**config.mk**
```make
export PLATFORM = asap7
export DESIGN_NAME = npu_intranet_mover_flat
export DESIGN_NICKNAME = d
export VERILOG_FILES = /design/src/rtl/npu_intranet_mover_if.sv /design/src/rtl/npu_intranet_mover.sv /design/src/flat_wrapper.sv
export SDC_FILE = /design/constraint.sdc
export NUM_CORES = 1
export LEC_CHECK = 0
export BUFFER_PORTS_ARGS = -buffer_cell BUFx2_ASAP7_75t_R
export CAP_MARGIN = 20
export CELL_PAD_IN_SITES_DETAIL_PLACEMENT = 0
export CELL_PAD_IN_SITES_GLOBAL_PLACEMENT = 1
export CORE_MARGIN = 2.5
export CORE_UTILIZATION = 25
export CORNER = BC
export CTS_BUF_LIST = BUFx16f_ASAP7_75t_R
export CTS_CLUSTER_SIZE = 24
export DETAILED_ROUTE_END_ITERATION = 8
export HOLD_SLACK_MARGIN = 15.0
export PLACE_DENSITY = 0.49
export SLEW_MARGIN = 20
export SYNTH_ARGS = -nofsm -noshare
export SYNTH_HDL_FRONTEND = slang
export SYNTH_SLANG_ARGS = --single-unit
```
**constraint.sdc**
```tcl
# times in ps, capacitances in fF
create_clock -name clk_i -period 440 [get_ports clk_i]
set_input_delay 44 -clock clk_i [delete_from_list [all_inputs] [get_ports clk_i]]
set_output_delay 44 -clock clk_i [all_outputs]
set_load 2 [all_outputs]
```
**src/rtl/npu_intranet_mover_if.sv**
```systemverilog
// Bundle of controller-facing and buffer-facing signals of the out2act mover.
// The mover is the slave; the controller/buffer side is the master.
interface npu_intranet_mover_if #(
  parameter int ADDR_WIDTH = 32,
  parameter int ARRAY_M    = 4,
  parameter int ARRAY_N    = 4,
  parameter int LEN_WIDTH  = 16
);
  localparam int MW = $clog2(ARRAY_M);

  logic                  intranet_on_i;
  logic                  start_i;
  logic [ADDR_WIDTH-1:0] o_base_addr_i;
  logic [ADDR_WIDTH-1:0] a_base_addr_i;
  logic [LEN_WIDTH-1:0]  len_i;
  logic                  relu_en_i;
  logic                  o_rd_en_o;
  logic [MW-1:0]         o_ram_idx_o;
  logic [ADDR_WIDTH-1:0] o_rd_addr_o;
  logic [31:0]           o_rd_data_i;
  logic [31:0]           a_ram_w_data_o;
  logic [ADDR_WIDTH-1:0] a_ram_w_addr_o;
  logic [ARRAY_N-1:0]    a_ram_w_en_o;
  logic                  busy_o;
  logic                  end_o;

  modport slave (
    input  intranet_on_i, start_i, o_base_addr_i, a_base_addr_i, len_i, relu_en_i, o_rd_data_i,
    output o_rd_en_o, o_ram_idx_o, o_rd_addr_o, a_ram_w_data_o, a_ram_w_addr_o, a_ram_w_en_o,
           busy_o, end_o
  );

  modport master (
    output intranet_on_i, start_i, o_base_addr_i, a_base_addr_i, len_i, relu_en_i, o_rd_data_i,
    input  o_rd_en_o, o_ram_idx_o, o_rd_addr_o, a_ram_w_data_o, a_ram_w_addr_o, a_ram_w_en_o,
           busy_o, end_o
  );
endinterface

```
**src/rtl/npu_intranet_mover.sv**
```systemverilog
// out2act mover: streams len words from the O_BUF banks into the A_BUF banks,
// one read per cycle, with a two-stage read-to-write pipeline and optional ReLU.
module npu_intranet_mover #(
  parameter int ADDR_WIDTH = 32,
  parameter int ARRAY_M    = 4,
  parameter int ARRAY_N    = 4,
  parameter int LEN_WIDTH  = 16
) (
  input  logic                  clk_i,
  input  logic                  rst_ni,
  npu_intranet_mover_if.slave   bus
);
  localparam int MB = $clog2(ARRAY_M);
  localparam int NB = $clog2(ARRAY_N);

  typedef enum logic [1:0] {IDLE = 2'd0, READ = 2'd1, DRAIN = 2'd2, DONE = 2'd3} state_e;

  state_e                state_q, state_d;
  logic [ADDR_WIDTH-1:0] o_base_q, a_base_q;
  logic [LEN_WIDTH-1:0]  len_q, j_q;
  logic                  relu_q;
  logic                  rd_en_q;
  logic [MB-1:0]         rd_idx_q;
  logic [ADDR_WIDTH-1:0] rd_addr_q;
  logic [LEN_WIDTH-1:0]  rd_j_q;
  logic                  p1_valid_q;
  logic [LEN_WIDTH-1:0]  p1_j_q;
  logic [ARRAY_N-1:0]    w_en_q;
  logic [ADDR_WIDTH-1:0] w_addr_q;
  logic [31:0]           w_data_q;
  logic                  busy_q, end_q;

  logic                  accept_s, abort_s, issue_s, busy_d, end_d;
  logic [LEN_WIDTH-1:0]  rd_j_s;
  logic [ADDR_WIDTH-1:0] rd_base_s;

  function automatic logic [31:0] relu32(input logic [31:0] w, input logic en);
    logic [31:0] r;
    r = w;
    for (int k = 0; k < 4; k++) begin
      if (en && w[8*k+7]) begin
        r[8*k +: 8] = 8'h00;
      end else begin
        r[8*k +: 8] = w[8*k +: 8];
      end
    end
    return r;
  endfunction

  // FSM state register
  always_ff @(posedge clk_i or negedge rst_ni) begin
    if (!rst_ni) begin
      state_q <= IDLE;
    end else begin
      state_q <= state_d;
    end
  end

  // FSM next-state; DRAIN ends once the final write is on the bus and nothing is behind it
  always_comb begin
    state_d = state_q;
    case (state_q)
      IDLE: begin
        if (accept_s) begin
          state_d = (bus.len_i == '0) ? DONE : READ;
        end else begin
          state_d = IDLE;
        end
      end
      READ: begin
        if (abort_s) begin
          state_d = IDLE;
        end else if (j_q >= len_q) begin
          state_d = DRAIN;
        end else begin
          state_d = READ;
        end
      end
      DRAIN: begin
        if (abort_s) begin
          state_d = IDLE;
        end else if (!p1_valid_q && (w_en_q != '0)) begin
          state_d = DONE;
        end else begin
          state_d = DRAIN;
        end
      end
      DONE:    state_d = IDLE;
      default: state_d = IDLE;
    endcase
  end

  // FSM output decode: read issue selection and registered status next values
  always_comb begin
    accept_s  = (state_q == IDLE) && bus.start_i && bus.intranet_on_i;
    abort_s   = ((state_q == READ) || (state_q == DRAIN)) && !bus.intranet_on_i;
    issue_s   = 1'b0;
    rd_j_s    = '0;
    rd_base_s = o_base_q;
    if (accept_s) begin
      issue_s   = (bus.len_i != '0);
      rd_base_s = bus.o_base_addr_i;
    end else if (state_q == READ) begin
      issue_s = !abort_s && (j_q < len_q);
      rd_j_s  = j_q;
    end else begin
      issue_s = 1'b0;
    end
    busy_d = (state_d != IDLE);
    end_d  = (state_d == DONE);
  end

  // Latched fields, read stage, data-capture stage and write stage
  always_ff @(posedge clk_i or negedge rst_ni) begin
    if (!rst_ni) begin
      o_base_q   <= '0;
      a_base_q   <= '0;
      len_q      <= '0;
      relu_q     <= 1'b0;
      j_q        <= '0;
      rd_en_q    <= 1'b0;
      rd_idx_q   <= '0;
      rd_addr_q  <= '0;
      rd_j_q     <= '0;
      p1_valid_q <= 1'b0;
      p1_j_q     <= '0;
      w_en_q     <= '0;
      w_addr_q   <= '0;
      w_data_q   <= '0;
      busy_q     <= 1'b0;
      end_q      <= 1'b0;
    end else begin
      busy_q <= busy_d;
      end_q  <= end_d;
      if (accept_s) begin
        o_base_q <= bus.o_base_addr_i;
        a_base_q <= bus.a_base_addr_i;
        len_q    <= bus.len_i;
        relu_q   <= bus.relu_en_i;
        j_q      <= (bus.len_i != '0) ? LEN_WIDTH'(1) : '0;
      end else if (issue_s) begin
        j_q <= j_q + LEN_WIDTH'(1);
      end else begin
        j_q <= j_q;
      end
      rd_en_q   <= issue_s;
      rd_idx_q  <= issue_s ? rd_j_s[MB-1:0] : '0;
      rd_addr_q <= issue_s ? (rd_base_s + ADDR_WIDTH'(rd_j_s >> MB)) : '0;
      rd_j_q    <= issue_s ? rd_j_s : '0;
      // Word index follows the read so the write bank/address line up with its data
      p1_valid_q <= rd_en_q && !abort_s;
      p1_j_q     <= rd_j_q;
      if (p1_valid_q && !abort_s) begin
        w_en_q   <= ARRAY_N'(1) << p1_j_q[NB-1:0];
        w_addr_q <= a_base_q + ADDR_WIDTH'(p1_j_q >> NB);
        w_data_q <= relu32(bus.o_rd_data_i, relu_q);
      end else begin
        w_en_q   <= '0;
        w_addr_q <= '0;
        w_data_q <= '0;
      end
    end
  end

  assign bus.o_rd_en_o      = rd_en_q;
  assign bus.o_ram_idx_o    = rd_idx_q;
  assign bus.o_rd_addr_o    = rd_addr_q;
  assign bus.a_ram_w_en_o   = w_en_q;
  assign bus.a_ram_w_addr_o = w_addr_q;
  assign bus.a_ram_w_data_o = w_data_q;
  assign bus.busy_o         = busy_q;
  assign bus.end_o          = end_q;
endmodule

```
**src/flat_wrapper.sv**
```systemverilog
// flat-port wrapper written by rule: the top's interface ports become plain ports
module npu_intranet_mover_flat 
#(
  parameter int ADDR_WIDTH = 32,
  parameter int ARRAY_M    = 4,
  parameter int ARRAY_N    = 4,
  parameter int LEN_WIDTH  = 16
)
  (clk_i, rst_ni, bus_intranet_on_i, bus_start_i, bus_o_base_addr_i, bus_a_base_addr_i, bus_len_i, bus_relu_en_i, bus_o_rd_data_i, bus_o_rd_en_o, bus_o_ram_idx_o, bus_o_rd_addr_o, bus_a_ram_w_data_o, bus_a_ram_w_addr_o, bus_a_ram_w_en_o, bus_busy_o, bus_end_o);
  npu_intranet_mover_if #(.ADDR_WIDTH(ADDR_WIDTH), .ARRAY_M(ARRAY_M), .ARRAY_N(ARRAY_N), .LEN_WIDTH(LEN_WIDTH)) bus_i ();
  input  logic clk_i;
  input  logic rst_ni;
  input wire logic [$bits(bus_i.intranet_on_i)-1:0] bus_intranet_on_i;
  input wire logic [$bits(bus_i.start_i)-1:0] bus_start_i;
  input wire logic [$bits(bus_i.o_base_addr_i)-1:0] bus_o_base_addr_i;
  input wire logic [$bits(bus_i.a_base_addr_i)-1:0] bus_a_base_addr_i;
  input wire logic [$bits(bus_i.len_i)-1:0] bus_len_i;
  input wire logic [$bits(bus_i.relu_en_i)-1:0] bus_relu_en_i;
  input wire logic [$bits(bus_i.o_rd_data_i)-1:0] bus_o_rd_data_i;
  output wire logic [$bits(bus_i.o_rd_en_o)-1:0] bus_o_rd_en_o;
  output wire logic [$bits(bus_i.o_ram_idx_o)-1:0] bus_o_ram_idx_o;
  output wire logic [$bits(bus_i.o_rd_addr_o)-1:0] bus_o_rd_addr_o;
  output wire logic [$bits(bus_i.a_ram_w_data_o)-1:0] bus_a_ram_w_data_o;
  output wire logic [$bits(bus_i.a_ram_w_addr_o)-1:0] bus_a_ram_w_addr_o;
  output wire logic [$bits(bus_i.a_ram_w_en_o)-1:0] bus_a_ram_w_en_o;
  output wire logic [$bits(bus_i.busy_o)-1:0] bus_busy_o;
  output wire logic [$bits(bus_i.end_o)-1:0] bus_end_o;
  assign bus_i.intranet_on_i = bus_intranet_on_i;
  assign bus_i.start_i = bus_start_i;
  assign bus_i.o_base_addr_i = bus_o_base_addr_i;
  assign bus_i.a_base_addr_i = bus_a_base_addr_i;
  assign bus_i.len_i = bus_len_i;
  assign bus_i.relu_en_i = bus_relu_en_i;
  assign bus_i.o_rd_data_i = bus_o_rd_data_i;
  assign bus_o_rd_en_o = bus_i.o_rd_en_o;
  assign bus_o_ram_idx_o = bus_i.o_ram_idx_o;
  assign bus_o_rd_addr_o = bus_i.o_rd_addr_o;
  assign bus_a_ram_w_data_o = bus_i.a_ram_w_data_o;
  assign bus_a_ram_w_addr_o = bus_i.a_ram_w_addr_o;
  assign bus_a_ram_w_en_o = bus_i.a_ram_w_en_o;
  assign bus_busy_o = bus_i.busy_o;
  assign bus_end_o = bus_i.end_o;
  npu_intranet_mover #(.ADDR_WIDTH(ADDR_WIDTH), .ARRAY_M(ARRAY_M), .ARRAY_N(ARRAY_N), .LEN_WIDTH(LEN_WIDTH)) u_core (.clk_i(clk_i), .rst_ni(rst_ni), .bus(bus_i));
endmodule
```
==> results of run 1 <==
==> final cells by class <==
cell class,count,area share (%)
Clock buffer,17,2.337
Timing Repair Buffer,438,13.97
Clock inverter,11,0.2999
Tap cell,248,3.099
Inverter,195,3.674
Sequential cell,235,38.18
Tie cell,235,4.405
Multi-Input combinational cell,746,34.04
==> cell usage in the layout (no fill, tap or decap), types with 3 or more instances in the layout <==
cell type and count:
AND2x2 112, AND2x4 4, AND3x1 52, AND4x1 8
AND5x1 3, AO21x1 82, AO221x1 6, AO22x1 4
AO32x1 6, AOI21x1 10, BUFx16f 17, BUFx2 418
BUFx3 13, BUFx6f 6, DFFASRHQNx1 235, INVx1 194
INVx2 9, MAJx2 27, NAND2x1 54, NAND3x1 5
NOR2x1 77, NOR2x2 5, NOR3x1 4, OA211x2 12
OA21x2 44, OA22x2 7, OA31x2 4, OA33x2 3
OAI21x1 13, OR2x2 33, OR3x1 51, OR4x1 16
OR5x1 6, TIEHIx1 235, XNOR2x1 6, XNOR2x2 50
XOR2x2 20
==> through the flow <==
step,area (um2),util [%],cells,worst slack [ps]
4_1_cts,233.4,32.40,2125,58.88
6_report,233.4,32.40,2125,42.54
5_1_grt,233.4,32.40,2125,29.48
3_5_place_dp,212.8,29.54,1899,56.68
2_1_floorplan,192.3,-,1472,56.76
3_3_place_gp,212.8,29.54,1899,58.26
==> kinds of logic (layout without fill, tap and decap cells) <==
family	Yosys count	count (layout)
simple gates	435	435
buf+inv	256	661
flops	235	235
compound gates	204	204
xor+xnor	78	78
fa+ha+maj	29	29
other cells	1	235
==> final timing paths <==
kind,start,endpoint,slack [ps]
max,u_core.state_q[0],u_core.bus.o_rd_addr_o[25],43
min,bus_o_rd_data_i[23],u_core.bus.a_ram_w_data_o[23],21
max reg2reg,u_core.state_q[0],u_core.bus.o_rd_addr_o[25],43
min reg2reg,u_core.rd_j_q[8],u_core.p1_j_q[8],27
max in group asynchronous,rst_ni,u_core.j_q[8],303
min in group asynchronous,rst_ni,u_core.o_base_q[30],28
==> critical path: stages (launching register included) <==
cell and delay (ps):
DFFASRHQNx1 55, BUFx3 26, AND2x2 21, NAND3x2 14
BUFx6f 22, NOR2x1 19, AO21x1 31, INVx1 16
MAJx2 23, AO32x1 20, OA211x2 29, AND2x4 23
AND5x1 31, AO21x2 13
==> report_power, final <==
group	leakage, nW	internal, mW	total [mW]	switching [mW]
Clock	5.97	0.361	0.675	0.314
Combinational	87.5	0.447	0.850	0.403
Sequential	25.5	0.782	0.896	0.114
Total	119	1.59	2.42	0.832
==> layer usage <==
metal	vias to the layer above	routed length [um]	track usage, %	part of all wire, %
M1	4978	-	-	-
M2	7274	2191	13.72	44
M3	577	2164	10.39	44
M4	113	381	2.053	7.7
M5	0	199	1.343	4.0
M6	0	0	0	0
M7	-	0	0	0
==> flip-flops by register name, indices dropped and copies added (netlist names), 2 cells and up <==
| signal | flops |
|---|---|
| u_core.bus.a_ram_w_data_o | 32 |
| u_core.j_q | 16 |
| u_core.bus.o_rd_addr_o | 32 |
| u_core.o_base_q | 32 |
| u_core.bus.a_ram_w_addr_o | 32 |
| u_core.len_q | 16 |
| u_core.bus.a_ram_w_en_o | 4 |
| u_core.a_base_q | 32 |
| u_core.state_q | 2 |
| u_core.rd_j_q | 15 |
| u_core.p1_j_q | 16 |
==> impl_results.md, run 1 <==
* Root Buffer: BUFx16f
* Mapped Avg Cell Area at 0.1471 um2
* Final worst path period need at 397.5 ps
* Clk_skew at 6.204 ps
* Die W at 31.99 um
* Hold Crit Class: in -> reg
* Pin slew with the least headroom to its limit at 221.4 ps
* Worst path required time at 484 ps
* Total power at 2.422 mW
* Final Setup Violations at 0
* Global placer's final weighted congestion at 0.5589
* DRC Markers at 0
* Setup Crit Path Kind: reg -> reg
* Tcrit/Tclk final at 90.33%
* H-tree depth at 1
* Xor/xnor share of the synthesized area at 6.935%
* Fillcell total at 3,566
* FMAX at 2516 MHz
* Post-synthesis cell area at 182.1 um2
* Synth Register Bits at 235
* Compound-Gate Fraction of Synth Area at 12.44%
* CTS tree: done
* Skew-Pair Late Insertion Delay at 58 ps
* Post-CTS Hold Fix Bufs at 198
* Area share of the largest cell type after synthesis at 48.93%
* Worst Setup End Kind: register
* Die area at 0.001023 mm2
* Post-synth ARST share at 100.0%
* DRT Pass-1 Iters at 4
* Final hold vios at 0
* CTS max path bufs at 3
* First-pass GRT wire length at 7345 um
* Slew Viols, Final at 0
* Total gr overflow at 0
* # Post-CTS Setup Buffers at 0
* Share of synthesized cell area in full adder, half adder and majority cells at 2.170%
* Initial core utilization at 25.28%
* Largest net degree at the start of global routing at 92
* Final antenna-violating net count at 0
* # rows at 99
* I/O pin count at 222
* Initial DRC Count at 241
* Worst vdd ir at 4.838 mV
* Num CTS Buffers at 16
* RSZ-0062 raised after global routing: no
* Vias at 12,940
* Syn Inst Count at 1,238
* Simple-gate share of the synthesized area at 22.01%
* Die H at 31.99 um
* Status: finished clean
* Slew headroom at 30.81%
* TNS Setup at 0 ps
* Largest family of logic cells by synthesized area: simple AND/OR/NAND/NOR gates
* # nets final at 1,986
* Commonest cells post-synth: DFFASRHQNx1, INVx1, AND2x2
* Clock sink count at 235
* CP startpoint kind: register
* Largest area contributor in the netlist: DFFASRHQNx1
* Area delta synth->final at 28.16%
* Seq. cell area at 89.08 um2
* Power Dens Cells at 10,380 mW/mm2
* Area occupied by multi-input gates at 79.43 um2
* Max_cap viols at 0
* Clock transition at path regs at 16 ps
* Hpwl dp at 3785 um
* Arrival @ worst endpoint at 441 ps
* Worst Path Max Fanout at 57
* Share of cells above drive strength 1 at 42.78%
* YS warnings at 1
* Port buffer count at 221
* GRT Util Overall at 5.613%
* Cell variety after synth at 52
* Wirelength per Cell at 2.323 um
* Via count of the first global-routing pass at 12,240
* Core area at 720.3 um2
* Cell with the most instances after synthesis: DFFASRHQNx1
* Leakage power at 118.9 nW
* Register area share after synthesis at 48.93%
* Reg2Reg Depth at 13
* Most common flop cell mapped by yosys: DFFASRHQNx1
* ANT cells at 0
* Worst hold margin at 20.66 ps
* Hold path depth at 4
* Wirelength, routed at 4936 um
* Top area cells in the synthesized netlist: DFFASRHQNx1, AND2x2, INVx1, XNOR2x2, AO21x1
* Via density at 6.090
* # resized after CTS at 0
(Power assumes the default switching activity.)
==> run 2, diff against run 1 <==
--- a/config.mk
+++ b/config.mk
@@ -5,6 +5,7 @@
 export SDC_FILE = /design/constraint.sdc
 export NUM_CORES = 1
 export LEC_CHECK = 0
+export ABC_AREA = 1
 export BUFFER_PORTS_ARGS = -buffer_cell BUFx2_ASAP7_75t_R
 export CAP_MARGIN = 20
 export CELL_PAD_IN_SITES_DETAIL_PLACEMENT = 0
==> run 2 against run 1 <==
Compared with the run above:
- die area up 11%
- largest cell class is now multi-input combinational cells
- total power up 17%
- core utilization down 0.12 points
- non-clock buffer count up 47
- wire length up 14%
==> impl_results.md, run 2 <==
* Status: finished clean
* Critical path's most frequent cell: NAND2x1
* Register area share after synthesis at 43.48% (-5.4 points)
* Worst vdd ir at 3.358 mV (-31%)
* Wirelength per Cell at 2.235 um (-3.8%)
* Worst Setup End Kind: register
* Synth Register Bits at 235 (unchanged)
* CP top delay family: simple AND/OR/NAND/NOR gates
* Commonest non-fill, non-tap cell in the layout: BUFx2
* Slew headroom at 45.55% (+15 points)
* YS warnings at 1 (unchanged)
* Largest net degree at the start of global routing at 87 (-5.4%)
* Syn Inst Count at 1,547 (+25%)
* Vias at 14,960 (+16%)
* Cell with the most instances after synthesis: INVx1
* Worst Path Max Fanout at 76 (+33%)
* Largest area contributor in the netlist: DFFASRHQNx1
* Total gr overflow at 0 (unchanged)
* Mapped Avg Cell Area at 0.1324 um2 (-9.9%)
* Cell variety after synth at 36 (-31%)
* Post-synthesis cell area at 204.9 um2 (+13%)
* Root Buffer: BUFx16f
* Die W at 33.63 um (+5.1%)
* Area delta synth->final at 27.58%
* Worst hold margin at 17.98 ps (-2.680 ps)
* Commonest cells post-synth: INVx1, DFFASRHQNx1, NOR2x1
* FMAX at 2456 MHz (-2.4%)
* Global placer's final weighted congestion at 0.5547 (-0.75%)
* I/O pin count at 222 (unchanged)
* Final Setup Violations at 0 (unchanged)
* CP cell instances: NAND2x2 > NOR2x2 > BUFx6f > BUFx6f > NAND2x1 > AOI21x1 > OA21x2 > AOI21x1 > NAND2x1 > NAND2x1 > NAND2x1 > INVx1 > NAND2x1 > AOI21x1
* Leakage power at 127.9 nW (+7.6%)
* Wirelength, routed at 5609 um (+14%)
* Total power at 2.824 mW (+17%)
* Power Dens Cells at 10,800 mW/mm2 (+4.1%)
* Port buffer count at 221 (unchanged)
* ANT cells at 0 (unchanged)
* Post-synth ARST share at 100.0% (unchanged)
* Skew-Pair Late Insertion Delay at 59 ps (about the same)
* Initial DRC Count at 212 (-12%)
* Most frequent cells in the layout: BUFx2, INVx1, DFFASRHQNx1, TIEHIx1, NOR2x1
* Arrival @ worst endpoint at 445 ps (+4 ps)
* Crit-path max cell delay at 49 ps (-6 ps)
* Clk_skew at 7.051 ps (+0.8466 ps)
* Pin slew with the least headroom to its limit at 174.2 ps (-47.16 ps)
* # resized after CTS at 0 (unchanged)
* Via count of the first global-routing pass at 14,330 (+17%)
* Clock transition at path regs at 13 ps (-3 ps)
* Setup Crit Path Kind: reg -> reg
* Die H at 33.63 um (+5.1%)
* Slew Viols, Final at 0 (unchanged)
* Num CTS Buffers at 16 (unchanged)
* Core area at 809.8 um2 (+12%)
* Top area cells in the synthesized netlist: DFFASRHQNx1, NOR2x1, NAND2x1, INVx1, OAI21x1
* Die area at 0.001131 mm2 (+11%)
* Final antenna-violating net count at 0 (unchanged)
* DRC Markers at 0 (unchanged)
* Final hold vios at 0 (unchanged)
* Final worst path period need at 407.2 ps (+9.722 ps)
* CTS tree: done
* CTS max path bufs at 3 (unchanged)
* # nets final at 2,359 (+19%)
* Design Area, Final at 261.4 um2 (+12%)
* Hpwl dp at 4483 um (+18%)
* TNS Setup at 0 ps (unchanged)
* Worst path buffer plus inverter count at 3 (unchanged)
* # rows at 105 (+6.1%)
* First-pass GRT wire length at 8287 um (+13%)
* Worst path required time at 478 ps (-6 ps)
* RSZ-0062 raised after global routing: no
* Share of cells above drive strength 1 at 29.68% (-13 points)
* Most common flop cell mapped by yosys: DFFASRHQNx1
* Area share of the largest cell type after synthesis at 43.48% (-5.4 points)
* H-tree depth at 1 (unchanged)
* DP Area at 236.8 um2 (+11%)
* Initial core utilization at 25.30% (about the same)
* GRT Util Overall at 5.828% (+0.22 points)
* Reg2Reg Depth at 14 (+1)
* Cell depth of the worst setup path at 14 (+1)
* Hold Crit Class: in -> async
* Clock sink count at 235 (unchanged)
* Max stage delay cell, worst path: DFFASRHQNx1
* Via density at 5.961 (-2.1%)
* DRT Pass-1 Iters at 4 (unchanged)
* CP startpoint kind: register
* Tcrit/Tclk final at 92.54% (+2.2 points)
* Max_cap viols at 0 (unchanged)
==> run 2: changes by cell type in the layout (fill, tap and decap cells not counted), sizes merged, moves of 47 or more <==
cell   change
OAI21     +95
NAND2    +134
AOI21     +97
NOR2     +105
BUF       +47
INV      +105
AND2      -58
OR3       -49
XNOR2     -53
==> run 2: area by class of cell <==
type                            count  area [um2]
Sequential cell                   235       89.08
Inverter                          304       13.41
Clock buffer                       17       5.453
Timing Repair Buffer              485       36.11
Fill cell                        4163       548.4
Tie cell                          235       10.28
Tap cell                          263       7.669
Multi-Input combinational cell    963       98.58
Clock inverter                      8      0.8165
==> run 2: cell families after synthesis <==
kind of cell | synth area share [%]
AND/OR/NAND/NOR | 27.19
other | 0.02135
AO/OA/AOI/OAI | 18.67
XOR/XNOR | 1.800
flip-flops | 43.48
buffers and inverters | 8.390
adder cells (fa/ha/maj) | 0.4554
==> run 2: tightest hold or removal path: cells and delay by family <==
| kind | cells | cell delay (ps) |
|---|---|---|
| buffers and inverters | 3 | 46 |
==> run 2: layer usage <==
layer	vias to the layer above	GRT usage [%]	routed length, um
M4	152	1.797	427
M5	0	1.422	230
M7	-	0	0
M1	5974	-	-
M3	501	11.60	2595
M2	8334	13.52	2354
M6	0	0	0
==> run 2: worst paths after layout <==
check                                      startpoint                         end  slack [ps]
worst min-delay path                           rst_ni         u_core.a_base_q[20]          18
max in group asynchronous                      rst_ni         u_core.o_base_q[16]         268
worst max register to register      u_core.state_q[0]  u_core.bus.o_rd_addr_o[14]          33
worst max-delay path                u_core.state_q[0]  u_core.bus.o_rd_addr_o[14]          33
worst min register to register       u_core.rd_j_q[4]            u_core.p1_j_q[4]          26
min in group clk_i              bus_o_base_addr_i[30]         u_core.o_base_q[30]          20
==> run 2: repair_timing <==
| action | in CTS | in global routing |
|---|---|---|
| setup endpoints to repair | 0 | 0 |
| setup buffers | 0 | 0 |
| hold buffers | 247 | 0 |
| endpoints found under the hold margin | 138 | 0 |
==> run 2: metrics by stage <==
step	worst slack (ps)	util, %	instances
5_1_grt	22.61	32.28	2510
6_report	32.82	32.28	2510
3_3_place_gp	91.48	29.24	2237
3_5_place_dp	77.03	29.24	2237
4_1_cts	72.15	32.24	2509
2_1_floorplan	108.3	-	1781
==> run 2: report_power, final <==
group,internal (mW),switching (mW)
registers,0.838,0.137
logic,0.476,0.701
clock network,0.361,0.311
==> run 3, diff against run 2 <==
--- a/config.mk
+++ b/config.mk
@@ -7,7 +7,7 @@
 export LEC_CHECK = 0
 export ABC_AREA = 1
 export BUFFER_PORTS_ARGS = -buffer_cell BUFx2_ASAP7_75t_R
-export CAP_MARGIN = 20
+export CAP_MARGIN = 10
 export CELL_PAD_IN_SITES_DETAIL_PLACEMENT = 0
 export CELL_PAD_IN_SITES_GLOBAL_PLACEMENT = 1
 export CORE_MARGIN = 2.5
@@ -17,7 +17,7 @@
 export CTS_CLUSTER_SIZE = 24
 export DETAILED_ROUTE_END_ITERATION = 8
 export HOLD_SLACK_MARGIN = 15.0
-export PLACE_DENSITY = 0.49
+export PLACE_DENSITY = 0.62
 export SLEW_MARGIN = 20
 export SYNTH_ARGS = -nofsm -noshare
 export SYNTH_HDL_FRONTEND = slang
==> run 3 against run 2 <==
Compared with the run above:
- die area stayed put
- largest cell class unchanged
- largest power group unchanged
- critical path depth is 1 higher
- fmax is 8.2% higher
- worst hold slack worse by 1.8 ps
==> impl_results.md, run 3 (synthesis results as in run 2) <==
* Commonest non-fill, non-tap cell in the layout: BUFx2
* Wirelength per Cell at 2.131 um (-4.6%)
* CTS max path bufs at 3 (unchanged)
* Max_cap viols at 0 (unchanged)
* Slew Viols, Final at 0 (unchanged)
* Total gr overflow at 0 (unchanged)
* I/O pin count at 222 (unchanged)
* Die W at 33.63 um (unchanged)
* Tcrit/Tclk final at 85.49% (-7.1 points)
* Hold Crit Class: in -> async
* Setup ws final at 63.84 ps (+31.02 ps)
* CP startpoint kind: register
* Power Dens Cells at 10,860 mW/mm2 (+0.54%)
* DRC Markers at 0 (unchanged)
* Final Setup Violations at 0 (unchanged)
* Leakage power at 128.0 nW (about the same)
* Area delta synth->final at 27.75%
* Die area at 0.001131 mm2 (unchanged)
* Die H at 33.63 um (unchanged)
* CTS tree: done
* Worst Path Max Fanout at 27 (-64%)
* FMAX at 2658 MHz (+8.2%)
* Global placer's final weighted congestion at 0.5531 (-0.29%)
* Share of cells above drive strength 1 at 29.81% (+0.12 points)
* # Post-CTS Setup Buffers at 0 (unchanged)
* Initial core utilization at 25.30% (unchanged)
* Final worst path period need at 376.2 ps (-31.02 ps)
* Reg2Reg Depth at 15 (+1)
* Core area at 809.8 um2 (unchanged)
* Worst path required time at 485 ps (+7 ps)
* Largest net degree at the start of global routing at 87 (unchanged)
* Hpwl dp at 4312 um (-3.8%)
* Initial DRC Count at 303 (+43%)
* Skew-Pair Late Insertion Delay at 60 ps (+2 ps)
* DRT Pass-1 Iters at 4 (unchanged)
* Num CTS Buffers at 16 (unchanged)
* Arrival @ worst endpoint at 421 ps (-25 ps)
* Clk_skew at 7.469 ps (+0.4178 ps)
* Pin slew with the least headroom to its limit at 189.4 ps (+15.15 ps)
* GRT Util Overall at 5.665% (-0.16 points)
* Clock transition at path regs at 14 ps (about the same)
* Wirelength, routed at 5358 um (-4.5%)
* Worst vdd ir at 3.634 mV (+8.2%)
* Status: finished clean
* Worst Setup End Kind: register
* # nets final at 2,360 (+0.042%)
* TNS Setup at 0 ps (unchanged)
* Final antenna-violating net count at 0 (unchanged)
* # rows at 105 (unchanged)
* # resized after CTS at 0 (unchanged)
* Via count of the first global-routing pass at 14,310 (-0.14%)
* Clock sink count at 235 (unchanged)
* Via density at 5.985 (+0.41%)
* Slew headroom at 40.82% (-4.7 points)
* Place WS at 71.08 ps (-5.954 ps)
* H-tree depth at 1 (unchanged)
* Setup Crit Path Kind: reg -> reg
* Final hold vios at 0 (unchanged)
* Port buffer count at 221 (unchanged)
* Root Buffer: BUFx16f
* Most frequent cells in the layout: BUFx2, INVx1, DFFASRHQNx1, TIEHIx1, NOR2x1
* Vias at 15,050 (+0.57%)
* First-pass GRT wire length at 8165 um (-1.5%)
* RSZ-0062 raised after global routing: no
* ANT cells at 0 (unchanged)
==> run 3: path summary, 6_finish.rpt <==
kind / start / endpoint / slack [ps]
max: u_core.state_q[0] / u_core.bus.o_rd_addr_o[22] / 64
min: rst_ni / u_core.len_q[9] / 16
max reg2reg: u_core.state_q[0] / u_core.bus.o_rd_addr_o[22] / 64
min reg2reg: u_core.rd_j_q[5] / u_core.p1_j_q[5] / 27
max in group asynchronous: rst_ni / u_core.bus.o_rd_addr_o[2] / 307
min in group clk_i: bus_o_base_addr_i[30] / u_core.o_base_q[30] / 19
==> run 3: metal layers <==
layer | vias up | GRT usage, % | wire length [um]
M6 | 0 | 0 | 0
M3 | 622 | 11.52 | 2542
M5 | 2 | 1.408 | 224
M4 | 155 | 1.838 | 489
M1 | 5980 | - | -
M2 | 8288 | 12.74 | 2101
M7 | - | 0 | 0
==> run 3: final cells by class <==
type,instances,area [um2]
Clock buffer,17,5.453
Clock inverter,11,1.312
Fill cell,4031,548.1
Inverter,304,13.41
Multi-Input combinational cell,963,98.58
Sequential cell,235,89.08
Tap cell,263,7.669
Tie cell,235,10.28
Timing Repair Buffer,486,35.97
==> run 3: per-stage QoR <==
| stage | std cells | hold WS, ps | total power [mW] | area [um2] | util, % |
|---|---|---|---|---|---|
| 6_report | 2514 | 16.17 | 2.843 | 261.8 | 32.32 |
| 5_1_grt | 2514 | 15.12 | 2.969 | 261.8 | 32.32 |
| 4_1_cts | 2514 | 15.02 | 2.877 | 261.8 | 32.32 |
| 3_5_place_dp | 2235 | 31.50 | 2.110 | 236.7 | 29.23 |
| 3_3_place_gp | 2235 | 31.36 | 2.106 | 236.7 | 29.23 |
| 2_1_floorplan | 1781 | 27.10 | 1.880 | 215.1 | - |
==> run 3: timing repair <==
item / 4_1_cts / 5_1_grt
endpoints found under the hold margin: 167 / 0
hold buffers: 251 / 0
setup endpoints to repair: 0 / 0
==> run 3: power by group <==
group	internal, mW	leakage [nW]	total, mW	switching [mW]
clock	0.367	6.22	0.691	0.325
combinational	0.478	96.7	1.18	0.699
sequential	0.837	25.1	0.975	0.137
total	1.68	128	2.84	1.16
==> run 3: worst max-delay path, stage by stage, from the launching register on <==
cell,delay (ps)
DFFASRHQNx1,49
NAND2x2,15
BUFx3,32
NOR2x2,23
BUFx6f,23
BUFx3,38
NAND2x1,24
AOI21x1,12
OA21x2,24
AOI21x1,17
NAND2x1,16
NAND2x1,20
NAND2x1,15
INVx1,15
OAI21x1,9
NOR2x1,9
